--- src/rtl/store_buffer.sv ---
// Committed-store buffer: in-order circular FIFO that merges into the youngest
// pending entry, issues dcache write requests in order and forwards to loads.
module store_buffer #(
    parameter int SBUF_LEN = 4,
    parameter int SBUF_WTH = $clog2(SBUF_LEN)
) (
    input  logic                clk_i,
    input  logic                rst_ni,
    input  logic                st_valid_i,
    output logic                st_ready_o,
    input  logic [31:0]         st_paddr_i,
    input  logic [63:0]         st_data_i,
    input  logic [7:0]          st_be_i,
    output logic                req_valid_o,
    input  logic                req_ready_i,
    output logic [31:0]         req_paddr_o,
    output logic [63:0]         req_data_o,
    output logic [7:0]          req_be_o,
    output logic [SBUF_WTH-1:0] req_idx_o,
    input  logic                rsp_valid_i,
    input  logic [SBUF_WTH-1:0] rsp_idx_i,
    input  logic [31:0]         ld_paddr_i,
    input  logic [7:0]          ld_be_i,
    output logic [63:0]         fwd_data_o,
    output logic [7:0]          fwd_be_o,
    output logic                fwd_hit_o,
    output logic                fwd_partial_o,
    output logic                empty_o,
    output logic                full_o,
    output logic                err_o
);

    typedef enum logic [1:0] {
        ENT_INVALID = 2'd0,
        ENT_PENDING = 2'd1,
        ENT_ISSUED  = 2'd2
    } ent_state_e;

    localparam logic [SBUF_WTH:0] LEN_C = (SBUF_WTH + 1)'(SBUF_LEN);

    ent_state_e          state_q [SBUF_LEN];
    logic [28:0]         addr_q  [SBUF_LEN];
    logic [63:0]         data_q  [SBUF_LEN];
    logic [7:0]          be_q    [SBUF_LEN];

    logic [SBUF_WTH-1:0] head_q;
    logic [SBUF_WTH-1:0] iss_q;
    logic [SBUF_WTH-1:0] tail_q;
    logic [SBUF_WTH:0]   count_q;
    logic                err_q;

    logic [SBUF_WTH-1:0] tail_m1;
    logic                req_fire;
    logic                merge_ok;
    logic                st_fire;
    logic                alloc;
    logic                rsp_ok;
    logic                rsp_err;
    logic [SBUF_WTH-1:0] fidx;
    logic [7:0]          fwd_cov;

    assign tail_m1  = tail_q - 1'b1;

    assign req_valid_o = (state_q[iss_q] == ENT_PENDING);
    assign req_paddr_o = {addr_q[iss_q], 3'b000};
    assign req_data_o  = data_q[iss_q];
    assign req_be_o    = be_q[iss_q];
    assign req_idx_o   = iss_q;
    assign req_fire    = req_valid_o & req_ready_i;

    // Merging is refused when the youngest entry is leaving for the dcache this
    // cycle, so a merged byte can never miss the write it belongs to.
    assign merge_ok = (count_q != '0)
                   && (state_q[tail_m1] == ENT_PENDING)
                   && (addr_q[tail_m1] == st_paddr_i[31:3])
                   && !(req_fire && (iss_q == tail_m1));

    assign st_ready_o = (count_q < LEN_C) || merge_ok;
    assign st_fire    = st_valid_i & st_ready_o;
    assign alloc      = st_fire & ~merge_ok;

    assign rsp_ok  = rsp_valid_i && (rsp_idx_i == head_q) && (state_q[head_q] == ENT_ISSUED);
    assign rsp_err = rsp_valid_i && !rsp_ok;

    // Control state. Alloc, issue and retire always target distinct entries:
    // the tail entry is INVALID, iss is PENDING and head is ISSUED.
    always_ff @(posedge clk_i or negedge rst_ni) begin
        if (!rst_ni) begin
            for (int i = 0; i < SBUF_LEN; i++) begin
                state_q[i] <= ENT_INVALID;
            end
            head_q  <= '0;
            iss_q   <= '0;
            tail_q  <= '0;
            count_q <= '0;
            err_q   <= 1'b0;
        end else begin
            if (alloc) begin
                state_q[tail_q] <= ENT_PENDING;
                tail_q          <= tail_q + 1'b1;
            end
            if (req_fire) begin
                state_q[iss_q] <= ENT_ISSUED;
                iss_q          <= iss_q + 1'b1;
            end
            if (rsp_ok) begin
                state_q[head_q] <= ENT_INVALID;
                head_q          <= head_q + 1'b1;
            end
            if (alloc && !rsp_ok) begin
                count_q <= count_q + 1'b1;
            end else if (!alloc && rsp_ok) begin
                count_q <= count_q - 1'b1;
            end
            err_q <= rsp_err;
        end
    end

    // Entry payload storage carries no reset; state_q alone decides validity.
    always_ff @(posedge clk_i) begin
        if (alloc) begin
            addr_q[tail_q] <= st_paddr_i[31:3];
            data_q[tail_q] <= st_data_i;
            be_q[tail_q]   <= st_be_i;
        end else if (st_fire) begin
            for (int b = 0; b < 8; b++) begin
                if (st_be_i[b]) begin
                    data_q[tail_m1][b*8 +: 8] <= st_data_i[b*8 +: 8];
                end
            end
            be_q[tail_m1] <= be_q[tail_m1] | st_be_i;
        end
    end

    // Walk entries oldest to youngest so the youngest matching byte wins.
    always_comb begin
        fwd_be_o   = '0;
        fwd_data_o = '0;
        fidx       = head_q;
        for (int k = 0; k < SBUF_LEN; k++) begin
            fidx = head_q + SBUF_WTH'(k);
            if ((state_q[fidx] != ENT_INVALID) && (addr_q[fidx] == ld_paddr_i[31:3])) begin
                for (int b = 0; b < 8; b++) begin
                    if (be_q[fidx][b]) begin
                        fwd_be_o[b]             = 1'b1;
                        fwd_data_o[b*8 +: 8]    = data_q[fidx][b*8 +: 8];
                    end
                end
            end
        end
    end

    assign fwd_cov       = fwd_be_o & ld_be_i;
    assign fwd_hit_o     = (ld_be_i != 8'h00) && (fwd_cov == ld_be_i);
    assign fwd_partial_o = (fwd_cov != 8'h00) && !fwd_hit_o;

    assign empty_o = (count_q == '0);
    assign full_o  = (count_q == LEN_C);
    assign err_o   = err_q;

endmodule

--- config.mk ---
export PLATFORM = ihp-sg13g2
export DESIGN_NAME = store_buffer
export DESIGN_NICKNAME = d
export VERILOG_FILES = /design/src/rtl/store_buffer.sv
export SDC_FILE = /design/constraint.sdc
export NUM_CORES = 1
export LEC_CHECK = 0
export CORE_MARGIN = 20
export CORE_UTILIZATION = 60
export CTS_CLUSTER_DIAMETER = 40
export CTS_CLUSTER_SIZE = 6
export DETAILED_ROUTE_END_ITERATION = 7
export DONT_BUFFER_PORTS = 1
export PLACE_DENSITY = 0.77
export RECOVER_POWER = 25
export SETUP_SLACK_MARGIN = 0.15
export SLEW_MARGIN = 10
export SYNTH_ARGS = -nofsm -noshare
export SYNTH_HDL_FRONTEND = slang
export SYNTH_SLANG_ARGS = --single-unit
--- constraint.sdc ---
create_clock -name clk_i -period 4.4 [get_ports clk_i]
set_input_delay 0.44 -clock clk_i [delete_from_list [all_inputs] [get_ports clk_i]]
set_output_delay 0.44 -clock clk_i [all_outputs]
set_load 0.03 [all_outputs]
==> impl_metrics.tcl, run 1 <==
set metrics [dict create \
    totalWireLength_um 153000 \
    clk_pin_slew_worst_paths_ps 20 \
    relSlewSlack 0.7134 \
    final-hold-violation-count 0 \
    syn_to_final_growth_pct 8.811 \
    cts_made_buffers 111 \
    crit_type "reg -> reg" \
    cp.arrival_ps 4290 \
    p_per_area_nw_per_um2 399.1 \
    grt-ovfl-total 0 \
    p_sw_frac 0.3442 \
    htreeDepth 4 \
    mostFrequentLayoutCell "mux2_1" \
    startpoint_type "flop" \
    core-area_um2 104600 \
    grt_max_degree 19 \
    cts-root-buf "buf_16" \
    reg2reg_slack_ps 340 \
    maxCapViolCount 0 \
    status "complete, but fails checks" \
    clockBufferDepth 3 \
    peakVddDrop_mv 6.921 \
    grt_pass1_vias 27200 \
    insertion_delay_ps 360 \
    synth_cell_type_count 41 \
    end_kind "flop" \
    numPortBuffers 0 \
    wl_per_cell_um 40.81 \
    start_util 0.6087 \
    pin_count 336 \
    tapCellCount 0 \
    setup_tns_ps 0 \
    fp-row-count 85 \
    fmax_mhz 246.2 \
    p_seq_frac 0.337 \
    failed_checks "fanout limit" \
    clkSinkCount 422 \
    finClkSkew_ps 30.64 \
    place_congestion 0.6019 \
    yosysSeqAreaShare 0.3248 \
    die-area_um2 133700 \
    drt_iter0_drc 2338 \
    slew_violations 0 \
    p_int_mw 18.12 \
    cp_max_fo 8 \
    ys_warn_count 1 \
    route.detailed.drc 0 \
    finalNetCount 3843 \
    routed-wl-metal4_um 10370 \
    vias 27940 \
    setup_viol 0 \
    drive_above_1_share 0.06293 \
    worstHoldPathType "in -> async" \
    p_sw_mw 9.515 \
    power.share.combinational 0.458 \
    metal3_length_um 69610 \
    synth_area_um2 63650 \
    wl_metal2_um 72710 \
    cts_hold_buf 0 \
    track_usage 0.1442 \
    leakagePower_nw 2760 \
    antenna_found_initial 0 \
    multi_input_area_um2 36790 \
    fp.dieW_um 365.7 \
    seqCellArea_um2 20680 \
    avgSynthCellArea_um2 18.81 \
    yosys_register_bits 422 \
    ant_nets 0 \
    grt_pass1_wl_um 220000 \
    synthCells 3383 \
    total_power_mw 27.64 \
    fanout_violations 1 \
    final_cell_mix "941 x mux2_1, 420 x dfrbpq_1, 404 x tiehi, 288 x buf_1, 176 x mux4_1" \
    dp_hpwl_um 120100 \
    rsz0062_at_grt "no" \
    vias_per_cell 7.450 \
    clkPwrFrac 0.204 \
    drtPass1Iterations 7 \
    cts_tree "done" \
    final.period_utilization 0.9231 \
    cp_data_required_time_ps 4630 \
    fillers 4593 \
    die_h_um 365.7 \
    diodes 0 \
    worst_pin_slew_ps 718.7 \
    period_needed_ps 4062 \
]
## flip-flops by register name, summed over array words and instances, names as in the netlist
signal,count
data_q,256
head_q,2
state_q,8
tail_q,2
count_q,3
err_o,1
req_idx_o,2
be_q,32
addr_q,116
## synthesized netlist by cell type (all sizes together)
library cell	count	area, um^2
a21o	43	546.1
a21oi	175	1593
a221oi	81	1176
a22oi	45	488.2
and2	90	818.3
and3	31	393.7
and4	35	508.0
buf	545	5982
dfrbpq	422	20670
inv	51	283.0
mux2	942	17090
mux4	176	6706
nand2	119	870.9
nand2b	27	244.9
nand3	91	825.6
nand3b	5	63.50
nand4	39	424.6
nor2	77	562.5
nor2b	37	335.7
nor3	35	339.3
nor4	45	489.9
o21ai	85	771.1
or2	42	381.0
or3	6	76.20
or4	7	101.6
tiehi	1	7.258
tielo	1	7.258
xnor2	97	1408
xor2	33	479.0
## metal layers
layer,track usage,part of all wire,vias to the layer above
Metal1,-,-,13070
Metal5,0,0.0022,-
Metal3,0.2365,0.45,1529
Metal4,0.009207,0.068,44
Metal2,0.3417,0.48,13300
## final timing paths
check / startpoint / end / cells past startpoint
setup / recovery: tail_q[0] / data_q[2][42] / 12
hold / removal: rst_ni / err_o / 0
setup reg to reg: tail_q[0] / data_q[2][42] / 12
hold reg to reg: count_q[1] / count_q[1] / 1
max in group asynchronous: rst_ni / head_q[1] / 0
min in group clk_i: rsp_valid_i / err_o / 1
## power by group through the flow
| stage | sequential, mW | combinational, mW | clock, mW |
|---|---|---|---|
| floorplan | 8.33 | 11.1 | 0 |
| global placement | 9.12 | 12.0 | 0 |
| detailed placement | 9.30 | 12.4 | 0 |
| CTS | 9.28 | 12.5 | 5.64 |
| global route | 9.51 | 13.3 | 5.81 |
| finish | 9.33 | 12.7 | 5.65 |
## cell families (layout without fill, tap and decap cells)
logic type / count (synthesis) / count (layout) / synth area share
mux: 1118 / 1118 / 0.3739
simple gates: 686 / 686 / 0.1011
compound gates: 429 / 429 / 0.07187
xor+xnor: 130 / 130 / 0.02965
buf+inv: 596 / 558 / 0.09843
flops: 422 / 422 / 0.3248
other cells: 2 / 407 / 0.0002280
## critical path: stages (launching register included)
cell,delay (ps)
dfrbpq_1,400
buf_1,300
mux4_1,200
xor2_1,110
nor4_1,560
nand4_1,360
or4_1,340
nor2_1,140
nand2_2,110
xor2_1,340
buf_2,250
nand3_1,570
mux2_1,260
## cell type report
type,count,area share
tie cells,407,0.04265
multi-input cells,2363,0.5311
flip-flops and latches,422,0.2985
clock inverters,42,0.004663
inverters,51,0.004087
clock buffers,129,0.07946
repair buffers,336,0.03945
## per-stage QoR
stage                     area [um^2]  setup slack (ps)  instances  hold WS [ps]    util
after CTS                       69100             203.0       3744         146.9  0.6609
final                           69260             338.5       3750         204.8  0.6624
after global placement          63240             430.4       3569         299.7  0.6048
after floorplan                 66590              1732       3788         280.0       -
after global routing            69260             176.3       3750         77.98  0.6624
after detailed placement        63240             376.5       3569         310.7  0.6048
## timing repair
item / in CTS / in global routing
pin swaps: 2 / 3
resized for setup: 0 / 19
setup buffers: 4 / 6
endpoints found under the setup margin: 6 / 54
Power figures use the tool's default switching activity.
==> inputs of run 2 (changes only) <==
--- a/config.mk
+++ b/config.mk
@@ -11,6 +11,7 @@
 export CTS_CLUSTER_SIZE = 6
 export DETAILED_ROUTE_END_ITERATION = 7
 export DONT_BUFFER_PORTS = 1
+export HOLD_SLACK_MARGIN = 0.03
 export PLACE_DENSITY = 0.77
 export RECOVER_POWER = 25
 export SETUP_SLACK_MARGIN = 0.15
==> constraint.sdc (replaced) <==
create_clock -name clk_i -period 4.56 [get_ports clk_i]
set_input_delay 0.456 -clock clk_i [delete_from_list [all_inputs] [get_ports clk_i]]
set_output_delay 0.456 -clock clk_i [all_outputs]
set_load 0.03 [all_outputs]
==> run 2 against run 1 <==
The flow still finishes with violations (fanout limit). Global-route usage decreased by 0.092 points. Final cell count decreased by 0.11%. Via count decreased by 0.45%. Highest routed layer unchanged.
==> impl_metrics.tcl, run 2 (synthesized netlist as in run 1, its figures left out) <==
set metrics [dict create \
    status "complete, but fails checks" \
    failed_checks "fanout limit" \
    clk_pin_slew_worst_paths_ps 20 \
    start_util 0.6087 \
    fp-row-count 85 \
    cp_max_fo 8 \
    vias 27810 \
    final-hold-violation-count 0 \
    end_kind "flop" \
    drtPass1Iterations 5 \
    peakVddDrop_mv 6.418 \
    syn_to_final_growth_pct 8.392 \
    grt_max_degree 19 \
    gr-usage-metal3 0.2340 \
    cts_made_buffers 112 \
    insertion_delay_ps 340 \
    clkSinkCount 422 \
    regMostFlops "data_q" \
    leakagePower_nw 2756 \
    grt_pass1_wl_um 220000 \
    clockBufferDepth 3 \
    route.detailed.drc 0 \
    p_per_area_nw_per_um2 383.3 \
    drt_iter0_drc 2387 \
    die-area_um2 133700 \
    startpoint_type "flop" \
    track_usage 0.1432 \
    totalWireLength_um 151400 \
    antenna_found_initial 0 \
    numPortBuffers 0 \
    drive_above_1_share 0.05793 \
    cts_tree "done" \
    diodes 0 \
    finalNetCount 3834 \
    mostFrequentLayoutCell "mux2_1" \
    cts-root-buf "buf_16" \
    slew_violations 0 \
    worst_pin_slew_ps 882.3 \
    pin_count 336 \
    cp_data_required_time_ps 4770 \
    period_needed_ps 4250 \
    cp.arrival_ps 4460 \
    tapCellCount 0 \
    finClkSkew_ps 11.13 \
    fp.dieW_um 365.7 \
    final.period_utilization 0.9320 \
    grt_pass1_vias 27280 \
    htreeDepth 4 \
    cts_hold_buf 0 \
    die_h_um 365.7 \
    use_metal4 0.01092 \
    setup_ws_ps 310.2 \
    final_cell_mix "941 x mux2_1, 422 x dfrbpq_1, 404 x tiehi, 282 x buf_1, 176 x mux4_1" \
    setup_viol 0 \
    fmax_mhz 235.3 \
    grt-ovfl-total 0 \
    largest_reg_flops 256 \
    ant_nets 0 \
    reg_top3 "data_q: 256 flops, addr_q: 116 flops, be_q: 32 flops" \
    grt.busiest_layer "Metal2" \
    vias_per_cell 7.424 \
    hold_slack_ps 218.2 \
    relSlewSlack 0.6481 \
    dp_hpwl_um 119400 \
    core-area_um2 104600 \
    wl_per_cell_um 40.43 \
    place_congestion 0.5848 \
    rsz0062_at_grt "no" \
    setup_tns_ps 0 \
    crit_type "reg -> reg" \
    pre_cts_ws_ps 381.2 \
    maxCapViolCount 0 \
    worstHoldPathType "in -> async" \
    fanout_violations 1 \
    grt_use_metal2 0.3376 \
]
-- run 2: cell count changes in the layout (fill, tap and decap cells not counted), moves of 5 or more --
cell,delta
inv_1,+8
buf_2,-5
nor4_1,+6
buf_8,-10
buf_1,-6
nor4_2,-6
-- run 2: metal layers --
metal	wire (um)	vias up	part of all wire
Metal5	536	-	0.0035
Metal4	10460	38	0.069
Metal3	68860	1432	0.45
Metal2	71580	13310	0.47
Metal1	-	13040	-
-- run 2: through the flow --
step / total power, mW / util / instances / cell area, um^2
floorplan: 18.72 / - / 3788 / 66590
global placement: 20.39 / 0.6037 / 3559 / 63130
detailed placement: 20.86 / 0.6037 / 3559 / 63130
CTS: 26.27 / 0.6586 / 3736 / 68860
global route: 27.49 / 0.6598 / 3746 / 68990
finish: 26.44 / 0.6598 / 3746 / 68990
-- run 2: final timing paths --
check | startpoint | end | slack, ps | cells past startpoint
min reg2reg | count_q[1] | count_q[1] | 330 | 1
min | rst_ni | err_o | 220 | 0
min in group clk_i | rsp_valid_i | err_o | 220 | 1
max | tail_q[1] | data_q[2][57] | 310 | 12
max reg2reg | tail_q[1] | data_q[2][57] | 310 | 12
max in group asynchronous | rst_ni | count_q[2] | 4310 | 0
-- run 2: repair_timing --
action	4_1_cts	5_1_grt
setup buffers	0	10
endpoints found under the setup margin	0	66
gates resized for setup	0	4
-- run 2: area by class of cell --
class / instances / area [um^2]
multi-input cells: 2363 / 36710
fillers: 4658 / 35570
flip-flops and latches: 422 / 20670
clock buffers: 121 / 5314
tie cells: 407 / 2954
repair buffers: 326 / 2640
clock inverters: 56 / 417.3
inverters: 51 / 283.0
-- run 2: report_power, final --
part,internal (mW),switching (mW)
logic,6.08,6.07
registers,7.49,1.49
clock network,3.78,1.54
-- run 2: critical path: stages, from the launching register on --
cell	delay, ps
dfrbpq_1	460
buf_1	250
buf_2	210
mux4_1	270
xor2_1	160
nor4_1	170
nand4_1	230
or4_1	350
nor2_1	290
nand2_2	150
xor2_1	550
nand3_1	760
mux2_1	260
==> inputs of run 3 (changes only) <==
--- a/config.mk
+++ b/config.mk
@@ -6,13 +6,12 @@
 export NUM_CORES = 1
 export LEC_CHECK = 0
 export CORE_MARGIN = 20
-export CORE_UTILIZATION = 60
+export CORE_UTILIZATION = 30
 export CTS_CLUSTER_DIAMETER = 40
 export CTS_CLUSTER_SIZE = 6
 export DETAILED_ROUTE_END_ITERATION = 7
 export DONT_BUFFER_PORTS = 1
 export HOLD_SLACK_MARGIN = 0.03
-export PLACE_DENSITY = 0.77
 export RECOVER_POWER = 25
 export SETUP_SLACK_MARGIN = 0.15
 export SLEW_MARGIN = 10
==> run 3 against run 2 <==
The run still ends with fanout limit unresolved. Worst setup slack improved by 67 ps. Sequential power shrank 0.8%. Utilization decreased by 32 points. Flip-flop and latch count unchanged. Worst hold slack lost 27 ps. Largest power group unchanged. Fmax up 1.6%. Cell area increased by 2.6%. Highest routed layer unchanged.
==> impl_metrics.tcl, run 3 (synthesized netlist as in run 1, its figures left out) <==
set metrics [dict create \
    startpoint "head_q[1]" \
    grt_max_degree 19 \
    crit_family "buffers and inverters" \
    p_sw_mw 9.287 \
    fin_cells 3822 \
    reg_top3 "data_q: 256 flops, addr_q: 116 flops, be_q: 32 flops" \
    worstHoldPathType "in -> async" \
    peakVddDrop_mv 7.497 \
    dp_cells 3587 \
    p_int_mw 18.12 \
    clkSinkCount 422 \
    regMostFlops "data_q" \
    setup_viol 0 \
    post-route-util 0.3363 \
    cp_max_fo 8 \
    leakagePower_nw 9230 \
    clk_pin_slew_worst_paths_ps 20 \
    mostFrequentLayoutCell "mux2_1" \
    p_sw_frac 0.3387 \
    relSlewSlack 0.6665 \
    fmax_mhz 239.1 \
    cts-root-buf "buf_16" \
    crit_type "reg -> out" \
    clockBufferDepth 3 \
    route.detailed.drc 0 \
    totalWireLength_um 163800 \
    drt_iter0_drc 1941 \
    syn_to_final_growth_pct 11.25 \
    pin_count 336 \
    startpoint_type "flop" \
    pre_cts_ws_ps 542.6 \
    wl_per_cell_um 42.86 \
    multi_input_area_um2 36770 \
    rr_worst_depth 13 \
    place_congestion 0.5401 \
    end_kind "primary output" \
    setup_tns_ps 0 \
    failed_checks "fanout limit" \
    critPathMaxStageDelay_ps 320 \
    ant_nets 0 \
    dp_hpwl_um 130100 \
    cp.arrival_ps 3730 \
    setup_ws_ps 377.1 \
    htreeDepth 4 \
    status "complete, but fails checks" \
    worst_pin_slew_ps 836.2 \
    vias 27080 \
    power.share.combinational 0.450 \
    finalNetCount 3892 \
    grt_pass1_vias 27070 \
    critical_path_depth 15 \
    slowest_stage "and4_1" \
    clkPwrFrac 0.225 \
    p_seq_frac 0.325 \
    cp_data_required_time_ps 4100 \
    crit_chain "buf_1 -> buf_1 -> mux2_1 -> a22oi_1 -> nand4_1 -> a221oi_1 -> and4_1 -> buf_2 -> and3_2 -> and2_2 -> buf_1 -> a221oi_1 -> a221oi_1 -> mux2_1 -> buf_8" \
    r2r_start "tail_q[1]" \
    cts_made_buffers 121 \
    final-hold-violation-count 0 \
    grt_pass1_wl_um 229300 \
    finClkSkew_ps 32.25 \
    fp-row-count 121 \
    reg2reg_slack_ps 610 \
    total_power_mw 27.42 \
    tapCellCount 0 \
    wl_metal2_um 84610 \
    metal3_length_um 70250 \
    diodes 0 \
    core-area_um2 210500 \
    maxCapViolCount 0 \
    endpoint "fwd_data_o[2]" \
    r2r_end "data_q[2][45]" \
    slew_violations 0 \
    antenna_found_initial 1 \
    fillers 13210 \
    final.period_utilization 0.9173 \
    grt-ovfl-total 0 \
    largest_reg_flops 256 \
    die_h_um 500.6 \
    rsz0062_at_grt "yes" \
    vias_per_cell 7.085 \
    p_per_area_nw_per_um2 387.2 \
    start_util 0.3023 \
    drive_above_1_share 0.07300 \
    insertion_delay_ps 370 \
    fanout_violations 1 \
    drtPass1Iterations 5 \
    final_cell_mix "941 x mux2_1, 421 x dfrbpq_1, 404 x tiehi, 287 x buf_1, 176 x mux4_1" \
    track_usage 0.08163 \
    cts_tree "done" \
    fp.dieW_um 500.6 \
    numPortBuffers 0 \
    routed-wl-metal4_um 8649 \
    period_needed_ps 4183 \
    path_buf_inv 5 \
    die-area_um2 250600 \
    seqCellArea_um2 20680 \
]
-- run 3: cell count changes in the layout (fill, tap and decap cells not counted), moves of 3 or more --
cell / previous run / this run
buf_16: 113 / 129
buf_8: 18 / 39
nor4_2: 1 / 4
inv_4: 15 / 20
buf_1: 282 / 287
nor2b_1: 37 / 34
dlygate4sd3_1: 0 / 20
buf_2: 25 / 31
inv_2: 20 / 17
nor4_1: 44 / 41
buf_4: 9 / 15
nor2b_2: 0 / 3
-- run 3: final cells by class --
cell class                 instances  share of cell area
clock buffer                     146             0.08830
clock inverter                    58            0.006355
inverter                          51            0.003997
multi-input combinational       2363              0.5193
sequential                       422              0.2920
tie                              407             0.04171
timing repair buffer             375             0.04840
-- run 3: what timing repair did --
action / CTS / global route
endpoints found under the hold margin: 0 / 30
endpoints found under the setup margin: 22 / 68
setup buffers: 3 / 8
hold buffers: 0 / 20
pin swaps: 1 / 5
gates resized for setup: 2 / 26
-- run 3: stage by stage --
stage                     hold slack, ps  cell area, um^2
after floorplan                    280.0            66590
after global placement             299.9            63550
after detailed placement           302.6            63550
after CTS                          41.71            70290
after global routing               30.34            70810
final                              191.0            70810
-- run 3: layer usage --
metal,up-vias,global-route usage,part of all wire
Metal5,-,0.0002017,0.0019
Metal3,1028,0.1274,0.43
Metal2,12860,0.2004,0.52
Metal1,13160,-,-
Metal4,28,0.005957,0.053
-- run 3: power by group through the flow --
stage          Clock, mW  Combinational (mW)  Sequential, mW
2_1_floorplan          0                10.7            8.03
3_3_place_gp           0                12.1            8.84
3_5_place_dp           0                12.2            8.92
4_1_cts             6.18                12.3            8.89
5_1_grt             6.38                13.2            9.12
6_report            6.16                12.3            8.91
-- run 3: how the worst min path moves through the flow --
stage	to	slack (ps)	cells after the start
global placement	state_q[6]	300	2
floorplan	state_q[6]	280	2
CTS	data_q[0][56]	40	1
global route	data_q[2][50]	30	1
detailed placement	state_q[6]	300	2
finish	err_o	190	0
-- run 3: worst reg2reg max path: stages, from the launching register on --
cell	delay, ps
dfrbpq_1	400
buf_1	210
buf_1	330
mux4_1	320
xor2_1	180
nor4_1	150
nand4_1	150
buf_1	160
or4_1	300
nor2_1	170
nand2_2	120
xor2_1	280
nand3_1	780
mux2_1	270
